## src/rtl/if_stage.sv

```systemverilog
// Instruction fetch stage: 16-bit PC, one-entry output slot, and a one-entry hold buffer for a response the consumer cannot yet take.
// Define IF_PERF_COUNT_EN to add saturating fetch_count / stall_count outputs.
module if_stage (
    input  logic        clk,
    input  logic        reset_n,
    input  logic        load,
    input  logic        redirect,
    input  logic [15:0] redirect_pc,
    output logic        imem_read,
    output logic [15:0] imem_address,
    input  logic        imem_resp,
    input  logic [15:0] imem_rdata,
    output logic [15:0] ir_out,
    output logic [15:0] pc_plus2_out,
    output logic        valid_out
`ifdef IF_PERF_COUNT_EN
    ,
    output logic [15:0] fetch_count,
    output logic [15:0] stall_count
`endif
);

    typedef enum logic [1:0] {FETCH, HOLD, DRAIN} state_t;

    state_t      state_q, state_d;
    logic [15:0] pc_q, pc_d;
    logic [15:0] ir_q, ir_d;
    logic [15:0] pc2_q, pc2_d;
    logic        valid_q, valid_d;
    logic [15:0] hold_ir_q, hold_ir_d;
    logic [15:0] hold_pc2_q, hold_pc2_d;
    logic [15:0] drain_addr_q, drain_addr_d;
    logic        slot_writable;
    logic [15:0] pc_inc;

    assign slot_writable = !valid_q || load;
    assign pc_inc        = pc_q + 16'd2;

    always_ff @(posedge clk or negedge reset_n) begin
        if (!reset_n) begin
            state_q      <= FETCH;
            pc_q         <= 16'h0000;
            ir_q         <= 16'h0000;
            pc2_q        <= 16'h0000;
            valid_q      <= 1'b0;
            hold_ir_q    <= 16'h0000;
            hold_pc2_q   <= 16'h0000;
            drain_addr_q <= 16'h0000;
        end else begin
            state_q      <= state_d;
            pc_q         <= pc_d;
            ir_q         <= ir_d;
            pc2_q        <= pc2_d;
            valid_q      <= valid_d;
            hold_ir_q    <= hold_ir_d;
            hold_pc2_q   <= hold_pc2_d;
            drain_addr_q <= drain_addr_d;
        end
    end

    // Redirect overrides everything; a request still in flight is drained with its address held stable.
    always_comb begin
        state_d      = state_q;
        pc_d         = pc_q;
        ir_d         = ir_q;
        pc2_d        = pc2_q;
        valid_d      = valid_q;
        hold_ir_d    = hold_ir_q;
        hold_pc2_d   = hold_pc2_q;
        drain_addr_d = drain_addr_q;

        if (redirect) begin
            pc_d       = {redirect_pc[15:1], 1'b0};
            valid_d    = 1'b0;
            hold_ir_d  = 16'h0000;
            hold_pc2_d = 16'h0000;
            case (state_q)
                FETCH: begin
                    if (imem_resp) begin
                        state_d = FETCH;
                    end else begin
                        state_d      = DRAIN;
                        drain_addr_d = pc_q;
                    end
                end
                DRAIN:   state_d = imem_resp ? FETCH : DRAIN;
                default: state_d = FETCH;
            endcase
        end else begin
            case (state_q)
                FETCH: begin
                    if (imem_resp) begin
                        pc_d = pc_inc;
                        if (slot_writable) begin
                            ir_d    = imem_rdata;
                            pc2_d   = pc_inc;
                            valid_d = 1'b1;
                        end else begin
                            hold_ir_d  = imem_rdata;
                            hold_pc2_d = pc_inc;
                            state_d    = HOLD;
                        end
                    end else if (load) begin
                        valid_d = 1'b0;
                    end
                end
                HOLD: begin
                    if (load) begin
                        ir_d    = hold_ir_q;
                        pc2_d   = hold_pc2_q;
                        valid_d = 1'b1;
                        state_d = FETCH;
                    end
                end
                DRAIN: begin
                    if (load) valid_d = 1'b0;
                    if (imem_resp) state_d = FETCH;
                end
                default: state_d = FETCH;
            endcase
        end
    end

    assign imem_read    = reset_n && (state_q != HOLD);
    assign imem_address = (state_q == DRAIN) ? drain_addr_q : pc_q;
    assign ir_out       = ir_q;
    assign pc_plus2_out = pc2_q;
    assign valid_out    = valid_q;

`ifdef IF_PERF_COUNT_EN
    logic [15:0] fetch_cnt_q, stall_cnt_q;
    logic        fetch_event;

    // Every accepted response counts once, whether it lands in the slot or the hold buffer.
    assign fetch_event = (state_q == FETCH) && imem_resp && !redirect;

    always_ff @(posedge clk or negedge reset_n) begin
        if (!reset_n) begin
            fetch_cnt_q <= 16'h0000;
            stall_cnt_q <= 16'h0000;
        end else begin
            if (fetch_event && fetch_cnt_q != 16'hFFFF) fetch_cnt_q <= fetch_cnt_q + 16'd1;
            if (state_q == HOLD && stall_cnt_q != 16'hFFFF) stall_cnt_q <= stall_cnt_q + 16'd1;
        end
    end

    assign fetch_count = fetch_cnt_q;
    assign stall_count = stall_cnt_q;
`endif

endmodule
```

## config.mk

```make
export PLATFORM = ihp-sg13g2
export DESIGN_NAME = if_stage
export DESIGN_NICKNAME = d
export VERILOG_FILES = /design/src/rtl/if_stage.sv
export SDC_FILE = /design/constraint.sdc
export NUM_CORES = 1
export LEC_CHECK = 0
export BUFFER_PORTS_ARGS = -buffer_cell sg13g2_buf_4
export CELL_PAD_IN_SITES_DETAIL_PLACEMENT = 0
export CELL_PAD_IN_SITES_GLOBAL_PLACEMENT = 1
export CORE_ASPECT_RATIO = 0.6
export CORE_MARGIN = 20
export CORE_UTILIZATION = 41
export DETAILED_ROUTE_END_ITERATION = 12
export MAX_ROUTING_LAYER = Metal4
export PLACE_DENSITY = 0.7
export RECOVER_POWER = 25
export SLEW_MARGIN = 40
export SYNTH_ARGS = -nofsm -noshare
export SYNTH_HDL_FRONTEND = slang
export SYNTH_SLANG_ARGS = --single-unit
```

## constraint.sdc

```tcl
create_clock -name clk -period 1.7 [get_ports clk]
set_clock_uncertainty 0.05 [all_clocks]
set_input_delay 0.255 -clock clk [delete_from_list [all_inputs] [get_ports clk]]
set_output_delay 0.255 -clock clk [all_outputs]
set_load 0.005 [all_outputs]
```

Yosys cells after proc, flatten, opt, wreduce, memory -nomap -nowiden
Cells that the tools add are included.
{"block": "classes", "reduce_logical": 15, "n_eq_ne": 12, "mux": 34, "bitwise": 2, "add_sub_neg": 1}
{"operator": "16-bit two-way mux", "n": 18}
{"operator": "16-bit case mux with 2 select lines", "n": 2}
{"operator": "16-bit by 2-bit adder with 16-bit output (second input constant)", "n": 1}
{"operator": "2-bit two-way mux", "n": 7}
{"operator": "3-bit != test (second input constant)", "n": 4}
{"operator": "3-bit AND reduction", "n": 3}
{"operator": "2-bit != test (second input constant)", "n": 4}
{"operator": "2-bit case mux with 3 select lines", "n": 1}
{"operator": "2-bit nonzero test", "n": 3}
{"operator": "1-bit two-way mux", "n": 5}
{"operator": "5-bit AND reduction", "n": 1}
{"operator": "4-bit != test (second input constant)", "n": 1}
{"operator": "4-bit AND reduction", "n": 1}
{"operator": "4-bit nonzero test", "n": 1}
{"operator": "1-bit case mux with 3 select lines", "n": 1}
{"operator": "2-bit by 1-bit == test with 1-bit output (second input constant)", "n": 1}
{"operator": "2-bit == test (second input constant)", "n": 1}
{"operator": "2-bit zero test", "n": 1}
{"operator": "2-bit by 1-bit != test with 1-bit output (second input constant)", "n": 1}
{"operator": "1-bit NOT", "n": 2}
{"operator": "2-bit AND reduction", "n": 1}
{"operator": "2-bit OR reduction", "n": 1}
{"operator": "1-bit logical AND", "n": 1}
{"operator": "1-bit zero test", "n": 1}
{"operator": "1-bit logical OR", "n": 1}
{"block": "word_totals", "out_inout_bits": 50, "inputBits": 37, "regBits": 99, "elab_cells": 72}

Logic depth before layout (Yosys ltp)
Gate-level depths: netlist of the first run.
{"block": "logic_depth", "depth_word": 6, "ltp_mapped": 8, "ltp_nobuf": 4}

Least setup slack after synthesis of the first run
No wires, ideal clock.
{"block": "synth_timing", "path_kind": "in2reg", "from": "input port redirect", "to": "register pc2_q[14] (netlist: pc_plus2_out[14])", "cell_stages": 7, "t_arrival_ps": 959, "required_ps": 1522, "n_path_buf": 3, "slack_ps": 563, "setup_time_ps": 128, "cell_sequence": "buf_4 > or2_1 > a221oi_1 > buf_8 > buf_16 > mux2_1 > o21ai_1"}
{"block": "synth_between", "elab_chain_len": 2}
{"item": "start: declaration", "line": "7", "rtl": "input logic redirect,"}
{"item": "1-bit NOT (no line)"}
{"item": "5-bit AND reduction (no line)"}
{"item": "end signal: assignment", "line": "53", "rtl": "pc2_q <= pc2_d;"}
{"item": "end: declaration", "line": "28", "rtl": "logic [15:0] pc2_q, pc2_d;"}
No other way between the ends.
A chain may end at the register's enable or synchronous reset.

Final worst setup path of the first run
{"block": "layout_timing", "from": "register state_q[1]", "to": "output port imem_address[13]"}
{"block": "layout_between", "elab_chain_len": 2}
{"item": "start: declaration", "line": "25", "rtl": "state_t state_q, state_d;"}
{"item": "start signal: assignment", "line": "50", "rtl": "state_q <= state_d;"}
{"item": "2-bit == test", "line": "125", "rtl": "assign imem_address = (state_q == DRAIN) ? drain_addr_q : pc_q;"}
{"item": "16-bit two-way mux", "line": "125"}
{"item": "end: declaration", "line": "10", "rtl": "output logic [15:0] imem_address,"}
No other way between the ends.

==> flow_results.org, run 1 <==
** Min path
- The startpoint identified for the worst hold timing path is imem_rdata[5].
- The min-delay analysis places its worst path in the category input pin to flip-flop.
- WHS Endpoint :: hold_ir_q[5]
- Cell depth of the worst min-delay path :: 3

** Routing
- Number of vias after detailed routing :: approximately 4k
- Detailed-route DRC error count :: 0
- For this block, the routed nets add up to 19150 µm of wire.
- After the first detailed-routing iteration, the DRC count stood at about 150.
- The first TritonRoute pass finished after 4 iterations.
- In the routed layout, each cell is associated on average with a via count of ~6.
- The detail route stage leaves a number of antenna-violating nets equal to 0.
- After detailed routing, the average wire length per cell comes to approximately 29 µm.

** Power
- Total power for the finished layout comes to roughly 6.7 mW.
- Maximum ir drop on the vdd rail :: about 27 mV
- The analysis attributes to cell leakage a power of 757.1 nW.
- Clock Power Share :: approximately 32%
- Register share of total power :: 54.3%
- PD cells :: between 500 and 600 mW/mm²
- Int Power :: 5.477 mW
- Of the total power, the share spent switching nets is between 10% and 20%.
- The analysis attributes to net switching a power of 1.236 mW.
- Combinational fraction of design power :: between 10% and 20%

** Worst setup path
- The largest single stage delay on the critical path is 0.26 ns.
- Along the worst path, the maximum fanout reaches 8.
- STA classifies the critical path startpoint as a flip-flop.
- Length in cells of the worst reg-to-reg path :: 8
- Required time of the critical path :: between 1 and 1.5 ns
- At the worst endpoint, the arrival time is 1.28 ns.
- The signal on the critical path passes through inv_1, nor2_1, buf_2, buf_1, mux2_1, buf_4.
- Setup slack on the worst reg-to-reg path comes out at ~0.25 ns.
- The setup path with the least slack is of type flip-flop to output pin.
- In this run the critical register-to-register path is launched from state_q[0].
- On the critical path, the stage with the largest delay is an instance of sg13g2_dfrbpq_1.
- The critical path starts at state_q[1].
- Critical R2R Capture :: pc_plus2_out[6]
- Kind of capture point of the worst setup path :: output pin

** Cells and area
- Util after Layout :: between 50% and 60%
- The net count of the finished layout is 690.
- Layout-stage area growth over the synthesis result :: 18.87%
- After routing the design area is between 0.01 and 0.015 mm².
- Ratio of cells with drive above 1 in the final layout :: a little under a fifth
- Diode insertion count for antenna repair :: 0

** Yosys
- Predominant post-synthesis flop cell :: sg13g2_dfrbpq_1
- The number of different library cells used by synthesis comes to 37.
- After synthesis, the cell types taking the most area are sg13g2_dfrbpq_1 50%, sg13g2_mux2_1 11%, sg13g2_o21ai_1 6.6%.
- Post-synth top area share :: 49.73%
- Counting flops and latches in the post-synthesis netlist gives 97.
- For this run, the number of Yosys warnings is 1.
- Post-Syn Nets :: roughly 570
- Summed instance area of the synthesized netlist :: approximately 0.0096 mm²
- Synthesized instance count :: around 540
- Dividing the synthesized area by the synthesized cell count gives approximately 18 µm².
- Fraction of the yosys area taken by sequential cells :: ~50%
- Biggest area consumer among synthesized cells :: sg13g2_dfrbpq_1

** STA
- Setup repair after global routing left no endpoint under its margin.
- After layout, the minimum clock period comes to ~1.6 ns.
- The worst pin sits at a relative slew slack of 87.02%.
- The count of final hold-check violations came to 0.
- After layout, the worst path uses 93.53% of the clock period.
- Setup total negative slack :: 0 ns
- Setup violations remaining at the end of the flow were counted as 0.
- Fmax :: about 630 MHz
- Number of max-fanout violations in the final report :: 1
- For the pin with the worst max-slew slack, the measured transition is around 0.33 ns.
- In the post-route analysis, the smallest setup slack over all paths is 0.1100 ns.
- Count of final max-slew check failures :: 0

** Floorplanning
- Starting density of the core :: 42.82%
- After floorplanning, the core was sized to cover 0.02232 mm².
- Die area :: between 0.03 and 0.04 mm²
- In this run the vertical extent of the chip is 158.3 µm.
- Site row count :: 30
- Ports placed on the boundary :: 87
- In this run the horizontal extent of the chip is 237.1 µm.
- The design received a total of 0 well taps at floorplan.

** Clock network
- TritonCTS built the clock tree.
- Clk pin slew, worst setup/hold paths :: 0.03 ns
- For this design, the CTS-stage hold fixing added 0 buffers.
- Number of clock sinks :: 97
- Buffers added to address setup during post-CTS repair amount to 0.
- CTS H-Tree Depth :: 4
- Once the clock tree was built, the resizer swapped 0 gates to a different size.
- Total CTS buffers :: 17
- Root Buffer :: sg13g2_buf_8
- At the later pin of the worst-skew pair, clock insertion delay measures approximately 0.3 ns.
- Buffer depth of the longest clock path :: 2

** GRT
- The first global-routing pass estimated 30040 µm of wire.
- GRT Overall Usage :: around a tenth
- Entering global routing, the biggest net connects 17 pins.
- The number of global-route vias before repair was around 4.5k.
- The initial antenna violation count came to 0.
- Gr ovfl total :: 0

** Outcome
- Run status :: finished with violations
- The checks that failed: max-fanout violations.

** Placed design
- Placement-stage cell area :: between 0.01 and 0.015 mm²
- Global placement routability congestion :: ~0.60
- Timing analysis after detailed placement gives a worst setup slack of 0.2646 ns.
- Number of buffers added on ports :: between 80 and 90
- Detailed placement finished with a half-perimeter wire length of roughly 15000 µm.

** Flow run
- Max-Cap Viols :: 0
-- cell type report --
| cell class | count | area [µm²] |
|---|---|---|
| Clock buffer | 17 | 749.3 |
| Clock inverter | 15 | 81.65 |
| Fill cell | 1289 | 10960 |
| Inverter | 36 | 196.0 |
| Multi-Input combinational cell | 348 | 3834 |
| Sequential cell | 97 | 4752 |
| Tie cell | 1 | 7.258 |
| Timing Repair Buffer | 152 | 1740 |
-- metal layers --
| layer | vias up | routed length, µm | global-route usage (%) |
|---|---|---|---|
| Metal5 | - | 0 | - |
| Metal3 | 34 | 9490 | 12.82 |
| Metal1 | 2119 | - | - |
| Metal2 | 1856 | 9559 | 15.43 |
| Metal4 | 0 | 102 | 0 |
-- synth_stat cells (6+ instances only) --
cell             instances
sg13g2_dfrbpq_1         97
sg13g2_nand2_1          72
sg13g2_o21ai_1          70
sg13g2_mux2_1           57
sg13g2_inv_1            36
sg13g2_nand3_1          23
sg13g2_nor2_1           19
sg13g2_buf_2            16
sg13g2_buf_1            15
sg13g2_nand4_1          14
sg13g2_xnor2_1          14
sg13g2_buf_8            13
sg13g2_buf_4             8
sg13g2_a21oi_1           6
sg13g2_and2_1            6
sg13g2_nor2b_1           6
sg13g2_nor3_1            6
sg13g2_xor2_1            6
-- power groups by stage --
stage | combinational, mW | sequential, mW | clock [mW]
global route | 1.00 | 3.68 | 2.28
detailed placement | 0.926 | 3.68 | 0
floorplan | 0.506 | 3.61 | 0
finish | 0.904 | 3.64 | 2.17
global placement | 0.916 | 3.66 | 0
CTS | 0.932 | 3.65 | 2.20
-- flip-flops by register name (all words and copies together), names as in the netlist --
| signal | count |
|---|---|
| hold_ir_q | 16 |
| hold_pc2_q | 16 |
| ir_out | 16 |
| pc_plus2_out | 16 |
| drain_addr_q | 15 |
| pc_q | 15 |
| state_q | 2 |
| valid_out | 1 |
-- cells by family (layout without fill, tap and decap cells) --
family / count (synthesis) / count (layout) / share of synthesized area [%]
AND/OR/NAND/NOR: 182 / 182 / 17.26
flip-flops: 97 / 97 / 49.73
buffers and inverters: 90 / 220 / 10.08
AO/OA/AOI/OAI: 89 / 89 / 8.998
multiplexers: 57 / 57 / 10.82
XOR/XNOR: 20 / 20 / 3.038
other: 1 / 1 / 0.07595
-- per-stage QoR --
| step | hold WS (ns) | instances |
|---|---|---|
| floorplan | 0.2126 | 536 |
| global placement | 0.2228 | 634 |
| detailed placement | 0.2262 | 634 |
| CTS | 0.04549 | 666 |
| global route | 0.04627 | 666 |
| finish | 0.07231 | 666 |
-- critical path, delay by kind of cell (launching register included) --
family,cells,cell delay (ns)
buf+inv,4,0.43
flops,1,0.26
mux,1,0.17
simple gates,1,0.13
-- worst max path at each step --
stage	to	slack [ns]
after floorplan	pc_plus2_out[14]	0.56
after global placement	pc_plus2_out[8]	0.28
after detailed placement	pc_plus2_out[8]	0.26
after CTS	imem_address[13]	0.03
after global routing	imem_address[13]	0.005
final	imem_address[13]	0.11
-- cells in the final DEF, fill, tap and decap left out --
master	synthesis	final
sg13g2_buf_1	15	59
sg13g2_a221oi_1	2	2
sg13g2_xor2_1	6	6
sg13g2_nand4_1	14	14
sg13g2_nand3_1	23	23
sg13g2_nor2b_2	1	1
sg13g2_and4_1	5	5
sg13g2_nand2b_2	1	1
sg13g2_nand2b_1	4	4
sg13g2_buf_8	13	1
sg13g2_mux2_1	57	57
sg13g2_a21oi_1	6	6
sg13g2_tielo	1	1
sg13g2_nand3b_1	1	1
sg13g2_nor2_1	19	19
sg13g2_nand2_1	72	72
sg13g2_nor4_2	2	2
sg13g2_nor3_2	3	3
sg13g2_nor3_1	6	6
sg13g2_buf_2	16	7
sg13g2_buf_16	2	16
sg13g2_inv_1	36	51
sg13g2_a22oi_1	3	3
sg13g2_dfrbpq_1	97	97
sg13g2_or2_1	4	4
sg13g2_and3_1	5	5
sg13g2_o21ai_1	70	70
sg13g2_nor4_1	3	3
sg13g2_or4_1	4	4
sg13g2_a21oi_2	4	4
sg13g2_nor2_2	1	1
sg13g2_nor2b_1	6	6
sg13g2_nand2_2	2	2
sg13g2_buf_4	8	86
sg13g2_and2_1	6	6
sg13g2_xnor2_1	14	14
sg13g2_a21o_1	4	4
No activity file was read; power rests on OpenSTA's default activity.
==> inputs of run 2 (changes only) <==
--- a/config.mk
+++ b/config.mk
@@ -15,6 +15,7 @@
 export MAX_ROUTING_LAYER = Metal4
 export PLACE_DENSITY = 0.7
 export RECOVER_POWER = 25
+export REMOVE_ABC_BUFFERS = 1
 export SLEW_MARGIN = 40
 export SYNTH_ARGS = -nofsm -noshare
 export SYNTH_HDL_FRONTEND = slang
==> run 2 against run 1 <==
  * The flow still finishes with violations (max-fanout violations)
  * Worst setup slack worse by 0.012 ns
  * Sequential share of layout area is 0.19 points lower
  * Hold slack worse by 0.0058 ns
  * Cell count is 0.60% higher
  * Die area stayed put
  * Sequential cell count stayed put
==> flow_results.org, run 2 (synthesis gave the netlist of run 1 again) <==
** Outcome
- Run status :: finished with violations
- The checks that failed: max-fanout violations.

** Clock network
- In this run the post-CTS setup repair buffer count came out at 0.
- Root Buffer :: sg13g2_buf_8
- Number of clock sinks :: between 90 and 100
- TritonCTS built the clock tree.
- Clk pin slew, worst setup/hold paths :: approximately 0.030 ns
- Hold buffer count at CTS :: 0
- Total CTS buffers :: 17
- Clock latency at the later pin of the worst-skew pair :: 0.30 ns
- CTS H-Tree Depth :: 4
- The longest clock path from root to sink contains 2 buffers.

** Power
- In this run the power density over the cells is 587.3 mW/mm².
- The analysis attributes to cell leakage a power of roughly 760 nW.
- Maximum ir drop on the vdd rail :: approximately 7.9 mV

** Worst setup path
- Maximum cell stage delay along the critical path :: approximately 0.28 ns
- Data arrives at the worst endpoint at ~1.3 ns.
- The worst setup path is launched from a flip-flop.
- STA classifies the critical path endpoint as an output pin.
- Worst setup path category :: flip-flop to output pin
- Reg2reg start :: state_q[0]
- Of all nets on the critical path, the largest fanout is 8.
- Worst setup path startpoint :: state_q[1]
- Cells along the critical path :: inv_1, nor2_1, buf_2, mux2_1, buf_4
- Data on the critical path is required at its endpoint by between 1 and 1.5 ns.
- Cell with the largest stage delay on the worst path :: sg13g2_dfrbpq_1

** Cells and area
- Net total in the final layout :: just under 700
- Layout Cell Area excl Fill :: 0.01141 mm²
- Diode insertion count for antenna repair :: 0
- The count of cells in the finished layout, fillers not included, comes to 670.
- Leaving out fill and tap cells, the most frequent cell in the layout is sg13g2_dfrbpq_1.
- Ratio of cells with drive above 1 in the final layout :: between 10% and 20%
- Most frequent cells in the layout :: 97 x sg13g2_dfrbpq_1, 83 x sg13g2_buf_4, 72 x sg13g2_nand2_1
- Layout-stage area growth over the synthesis result :: 19.40%

** GRT
- The number of global-route vias before repair came to between 4k and 5k.
- Gr ovfl total :: 0
- Entering global routing, the biggest net connects 17 pins.
- The initial antenna violation count was 0.
- Global-route wire length before repair :: between 30000 and 40000 µm
- GRT Overall Usage :: approximately a tenth

** STA
- Number of hold-slack violations in the final timing report :: 0
- Count of final max-slew check failures :: 0
- The number of max-fanout violations in the final report is 1.
- Setup repair after global routing left no endpoint under its margin.
- The worst pin sits at a relative slew slack of between 80% and 90%.
- Final setup violation count :: 0
- After layout, the worst path uses 94.23% of the clock period.
- In the final timing run, aggregate negative setup slack is 0 ns.
- For the pin with the worst max-slew slack, the measured transition is 0.3998 ns.
- Final critical-path required period :: approximately 1.6 ns
- Post-layout worst setup margin :: 0.09807 ns
- Derived from the worst setup path, the maximum achievable clock frequency is roughly 620 MHz.
- Hold timing on the final database bottoms out at a slack of between 0.06 and 0.07 ns.

** Placed design
- During placement, the flow inserted port buffers numbering 84.
- Placed insts :: ~640
- Post-DP HPWL :: 15020 µm
- Global placement routability congestion :: roughly 0.6
- Pre-CTS setup slack :: 0.2742 ns
- Summing all placed instances gives a cell area of 0.01059 mm².

** Floorplanning
- Starting density of the core :: between 40 and 50%
- The core region is 0.02232 mm².
- The initialized floorplan defines 30 standard-cell rows.
- Number of tap cells added at floorplan :: 0
- Ports placed on the boundary :: between 80 and 90
- In this run the vertical extent of the chip is ~160 µm.
- The floorplan step defined a die boundary enclosing 0.03752 mm².
- Measured along the x axis, the die boundary spans 237.1 µm.

** Min path
- Launch point of the worst hold path :: redirect_pc[2]
- Path type of the worst min-delay path :: input pin to flip-flop

** Routing
- After detailed routing, the number of vias per cell comes to roughly 6.0.
- Residual antenna-violating net count after detailed routing :: 0
- Across all layers, the routed design uses ~4.0k vias.
- In the routed design, unresolved DRC markers number 0.
- Wires add up to 18940 µm.
- Post-detailed-route wirelength per cell :: 28.27 µm
- The first detailed-routing pass took 4 iterations.
- The first routing iteration left 168 violations.

** Flow run
- Max-cap violations in this run came to 0.
-- run 2: timing repair --
| item | in CTS | in global routing |
|---|---|---|
| setup endpoints to repair | 6 | 7 |
| gates cloned | 0 | 0 |
| resized for setup | 1 | 1 |
-- run 2: critical path, delay by kind of cell (launching register included) --
kind | cells | cell delay, ns
buffers and inverters | 3 | 0.37
AND/OR/NAND/NOR | 1 | 0.16
multiplexers | 1 | 0.20
flip-flops | 1 | 0.28
-- run 2: path summary, 6_finish.rpt --
path / to / slack [ns] / depth (start not counted)
setup / recovery: imem_address[11] / 0.1 / 5
hold / removal: pc_q[2] / 0.07 / 3
max in group asynchronous: state_q[1] / 0.78 / 3
setup reg to reg: hold_ir_q[6] / 0.31 / 6
hold reg to reg: drain_addr_q[9] / 0.23 / 2
min in group asynchronous: hold_pc2_q[14] / 0.24 / 1
-- run 2: power by group --
part	switching (mW)	internal, mW
combinational	0.355	0.548
clock	0.717	1.43
sequential	0.149	3.50
-- run 2: through the flow --
stage | utilization (%) | total power [mW]
final | 51.13 | 6.701
after global routing | 51.13 | 6.948
after CTS | 51.17 | 6.774
after detailed placement | 47.44 | 4.599
after global placement | 47.44 | 4.576
after floorplan | - | 4.041
-- run 2: per-layer routing --
metal | global-route usage, % | wire (µm) | vias to the layer above
Metal5 | - | 0 | -
Metal4 | 0.01201 | 264 | 0
Metal3 | 11.87 | 8854 | 65
Metal2 | 16.73 | 9825 | 1824
Metal1 | - | - | 2145
-- run 2: area by class of cell --
cell class                      count  area, µm²
Clock inverter                     15      81.65
Multi-Input combinational cell    348       3834
Clock buffer                       17      749.3
Fill cell                        1261      10910
Timing Repair Buffer              156       1791
Inverter                           36      196.0
Tie cell                            1      7.258
Sequential cell                    97       4752
==> inputs of run 3 (changes only) <==
--- a/config.mk
+++ b/config.mk
@@ -10,10 +10,10 @@
 export CELL_PAD_IN_SITES_GLOBAL_PLACEMENT = 1
 export CORE_ASPECT_RATIO = 0.6
 export CORE_MARGIN = 20
-export CORE_UTILIZATION = 41
+export CORE_UTILIZATION = 50
 export DETAILED_ROUTE_END_ITERATION = 12
 export MAX_ROUTING_LAYER = Metal4
-export PLACE_DENSITY = 0.7
+export PLACE_DENSITY = 0.84
 export RECOVER_POWER = 25
 export REMOVE_ABC_BUFFERS = 1
 export SLEW_MARGIN = 40
==> constraint.sdc (replaced) <==
create_clock -name clk -period 1.7 [get_ports clk]
set_clock_uncertainty 0.05 [all_clocks]
set_input_delay 0.34 -clock clk [delete_from_list [all_inputs] [get_ports clk]]
set_output_delay 0.34 -clock clk [all_outputs]
set_load 0.005 [all_outputs]
==> run 3 against run 2 <==
  * Largest cell class unchanged
  * Hold slack gained 0.078 ns
  * Via count grew 1.3%
  * The flow still finishes with violations (max-fanout violations)
  * Global-route usage grew 1.5 points
  * Die area shrank 14%
==> flow_results.org, run 3 (synthesis gave the netlist of run 1 again) <==
** Floorplanning
- Ports placed on the boundary :: 87
- The core region is ~0.018 mm².
- Measured along the x axis, the die boundary spans approximately 220 µm.
- Starting density of the core :: approximately 53%
- Site row count :: 27
- Number of tap cells added at floorplan :: 0
- Die area :: ~0.032 mm²
- The die is between 100 and 150 µm tall.

** Clock network
- Clk pin slew, worst setup/hold paths :: about 0.030 ns
- The tree is rooted in a sg13g2_buf_8.
- CTS H-Tree Depth :: 4
- Clock tree from TritonCTS :: built
- Counting every sink on the clock net gives between 90 and 100.
- In this run the deepest clock path goes through 2 buffers.
- Total CTS buffers :: 17
- Clock latency at the later pin of the worst-skew pair :: about 0.3 ns
- Number of post-CTS setup repair buffers :: 0
- Hold buffer count at CTS :: 0

** Routing
- Dividing the detail-routed wire length by the instance count gives around 28 µm.
- The routed design uses between 300 and 400 µm of Metal4 wire.
- Post-detailed-route via-to-cell ratio :: between 6 and 7
- Number of iterations in the first detailed-routing pass :: 4
- Amount of wire on Metal3 after detailed routing :: 8926 µm
- The detailed router placed just over 4k vias in this run.
- The count of nets left with antenna violations once routing finished came out at 0.
- Detailed Route WL :: approximately 19000 µm
- 1st-iter DRT viols :: 232
- Detailed-route DRC error count :: 0
- The detailed router put a total of approximately 9400 µm of wire on Metal2.

** STA
- In the finished design, the share of the clock period the worst path needs comes to 91.79%.
- Number of max-fanout violations in the final report :: 1
- Final critical-path required period :: approximately 1.6 ns
- Count of final max-slew check failures :: 0
- Worst hold slack :: 0.1448 ns
- Slew @ Worst Pin :: ~0.37 ns
- Setup repair after global routing missed its margin :: false
- Setup total negative slack :: 0 ns
- Setup violations remaining at the end of the flow were counted as 0.
- After layout, the worst setup slack is between 0.1 and 0.15 ns.
- The worst pin sits at a relative slew slack of 85.06%.
- Number of hold-slack violations in the final timing report :: 0
- Fmax :: 640.9 MHz

** Worst setup path
- Capture point of the worst path :: imem_address[6]
- In this run the worst setup path begins at state_q[1].
- Highest fanout seen on the critical path :: 8
- Worst setup path category :: flip-flop to output pin
- Setup slack of the worst register-to-register path :: about 0.28 ns
- STA puts the critical path data required time at about 1.3 ns.
- STA classifies the critical path endpoint as an output pin.
- STA puts the critical path data arrival time at ~1.2 ns.
- Measured in cells, the most critical reg-to-reg path has a length of 6.
- STA classifies the critical path startpoint as a flip-flop.
- Critical R2R Capture :: pc_plus2_out[6]
- Reg2reg start :: state_q[0]

** Power
- In this run the power density over the cells is 590.8 mW/mm².
- Maximum ir drop on the vdd rail :: roughly 15 mV
- Register share of total power :: a little over half
- Leak Pwr :: around 510 nW
- Clock Power Share :: about a third
- Combinational fraction of design power :: between 10% and 20%
- The design draws between 6 and 7 mW.
- In this run switching power makes up about 18% of total power.
- Cell internal power was estimated by the tool at between 5 and 6 mW.
- Net Sw Power :: 1.232 mW

** GRT
- The number of global-route vias before repair was about 4.4k.
- Number of antenna violations at the first check in global routing :: 0
- Pin count of the biggest net entering global routing :: 17
- For this run the aggregate overflow at the end of global routing stands at 0.
- GRT Overall Usage :: around 11%
- The first global-routing pass estimated roughly 30000 µm of wire.

** Min path
- The worst hold path begins at imem_rdata[9].
- Path type of the worst min-delay path :: input pin to flip-flop
- Along the worst hold path, the cell count comes to 3.

** Placed design
- Placement-stage cell area :: about 0.011 mm²
- Number of buffers added on ports :: 84
- In this run, placement finished with an instance count of ~630.
- Prior to clock tree synthesis, the placed netlist has a worst setup slack of ~0.14 ns.
- The congestion estimate from routability-driven global placement came to 0.6123.
- Post-DP HPWL :: around 15000 µm

** Cells and area
- Combined flip-flop and latch cell area :: 0.004754 mm²
- Of the cells placed in the final design, the portion with a size suffix greater than 1 is between 10% and 20%.
- Diode insertion count for antenna repair :: 0
- Once layout is done, the placed cells without fillers occupy 0.01136 mm².
- The area growth from synthesis to layout is 18.87%.
- Net total in the final layout :: 688
- Number of fillers in the final layout :: ~910
- Util after Layout :: a little over three fifths
- Most common cell after layout, fill and taps aside :: sg13g2_dfrbpq_1
- In the final layout, the multi-input gates occupy ~0.0038 mm².
- Most frequent cells in the layout :: 96 x sg13g2_dfrbpq_1, 85 x sg13g2_buf_4, 72 x sg13g2_nand2_1
- Once layout is complete, the cells apart from fillers number 664.

** Flow run
- The tool flagged a number of max-cap violations equal to 0.

** Outcome
- Violations in the final reports :: max-fanout violations
- The flow ran to the end, but the final reports show violations.
## run 3: changes by cell type in the layout (fill, tap and decap cells not counted)
cell             before  now
sg13g2_dfrbpq_1      97   96
sg13g2_nor2_2         1    2
sg13g2_dfrbpq_2       0    1
sg13g2_buf_2          4    7
sg13g2_buf_1         66   57
sg13g2_buf_8          4    2
sg13g2_buf_4         83   85
sg13g2_nor2_1        19   18
## run 3: power by group through the flow
stage / logic, mW / registers [mW] / clock network, mW
2_1_floorplan: 0.401 / 3.64 / 0
3_3_place_gp: 0.900 / 3.66 / 0
3_5_place_dp: 0.923 / 3.67 / 0
4_1_cts: 0.931 / 3.65 / 2.19
5_1_grt: 1.00 / 3.67 / 2.28
6_report: 0.907 / 3.65 / 2.16
## run 3: how the worst min path moves through the flow
| stage | endpoint | slack (ns) |
|---|---|---|
| floorplan | drain_addr_q[4] | 0.21 |
| global placement | drain_addr_q[9] | 0.22 |
| detailed placement | drain_addr_q[6] | 0.23 |
| CTS | hold_ir_q[2] | 0.13 |
| global route | hold_ir_q[9] | 0.1 |
| finish | hold_ir_q[9] | 0.14 |
## run 3: per-layer routing
metal | global-route usage [%] | vias up | share of wire [%]
Metal1 | - | 2121 | -
Metal2 | 18.52 | 1883 | 50
Metal3 | 14.13 | 83 | 48
Metal4 | 0.06956 | 0 | 2.0
Metal5 | - | - | 0
## run 3: area by class of cell
cell class                 instances  area share (%)
timing repair buffer             150           15.27
multi-input combinational        348           33.78
clock inverter                    15          0.7187
sequential                        97           41.85
clock buffer                      17           6.596
inverter                          36           1.725
tie                                1         0.06389
## run 3: worst max-delay path: stages, from the launching register on
cell	delay (ns)
sg13g2_dfrbpq_2	0.24
sg13g2_inv_1	0.07
sg13g2_nor2_2	0.14
sg13g2_buf_4	0.17
sg13g2_nand2_1	0.06
sg13g2_o21ai_1	0.07
sg13g2_buf_4	0.14
## run 3: timing repair
item,CTS,global route
cloned,0,0
pin swaps,0,0
setup endpoints to repair,13,4
resized for setup,1,1
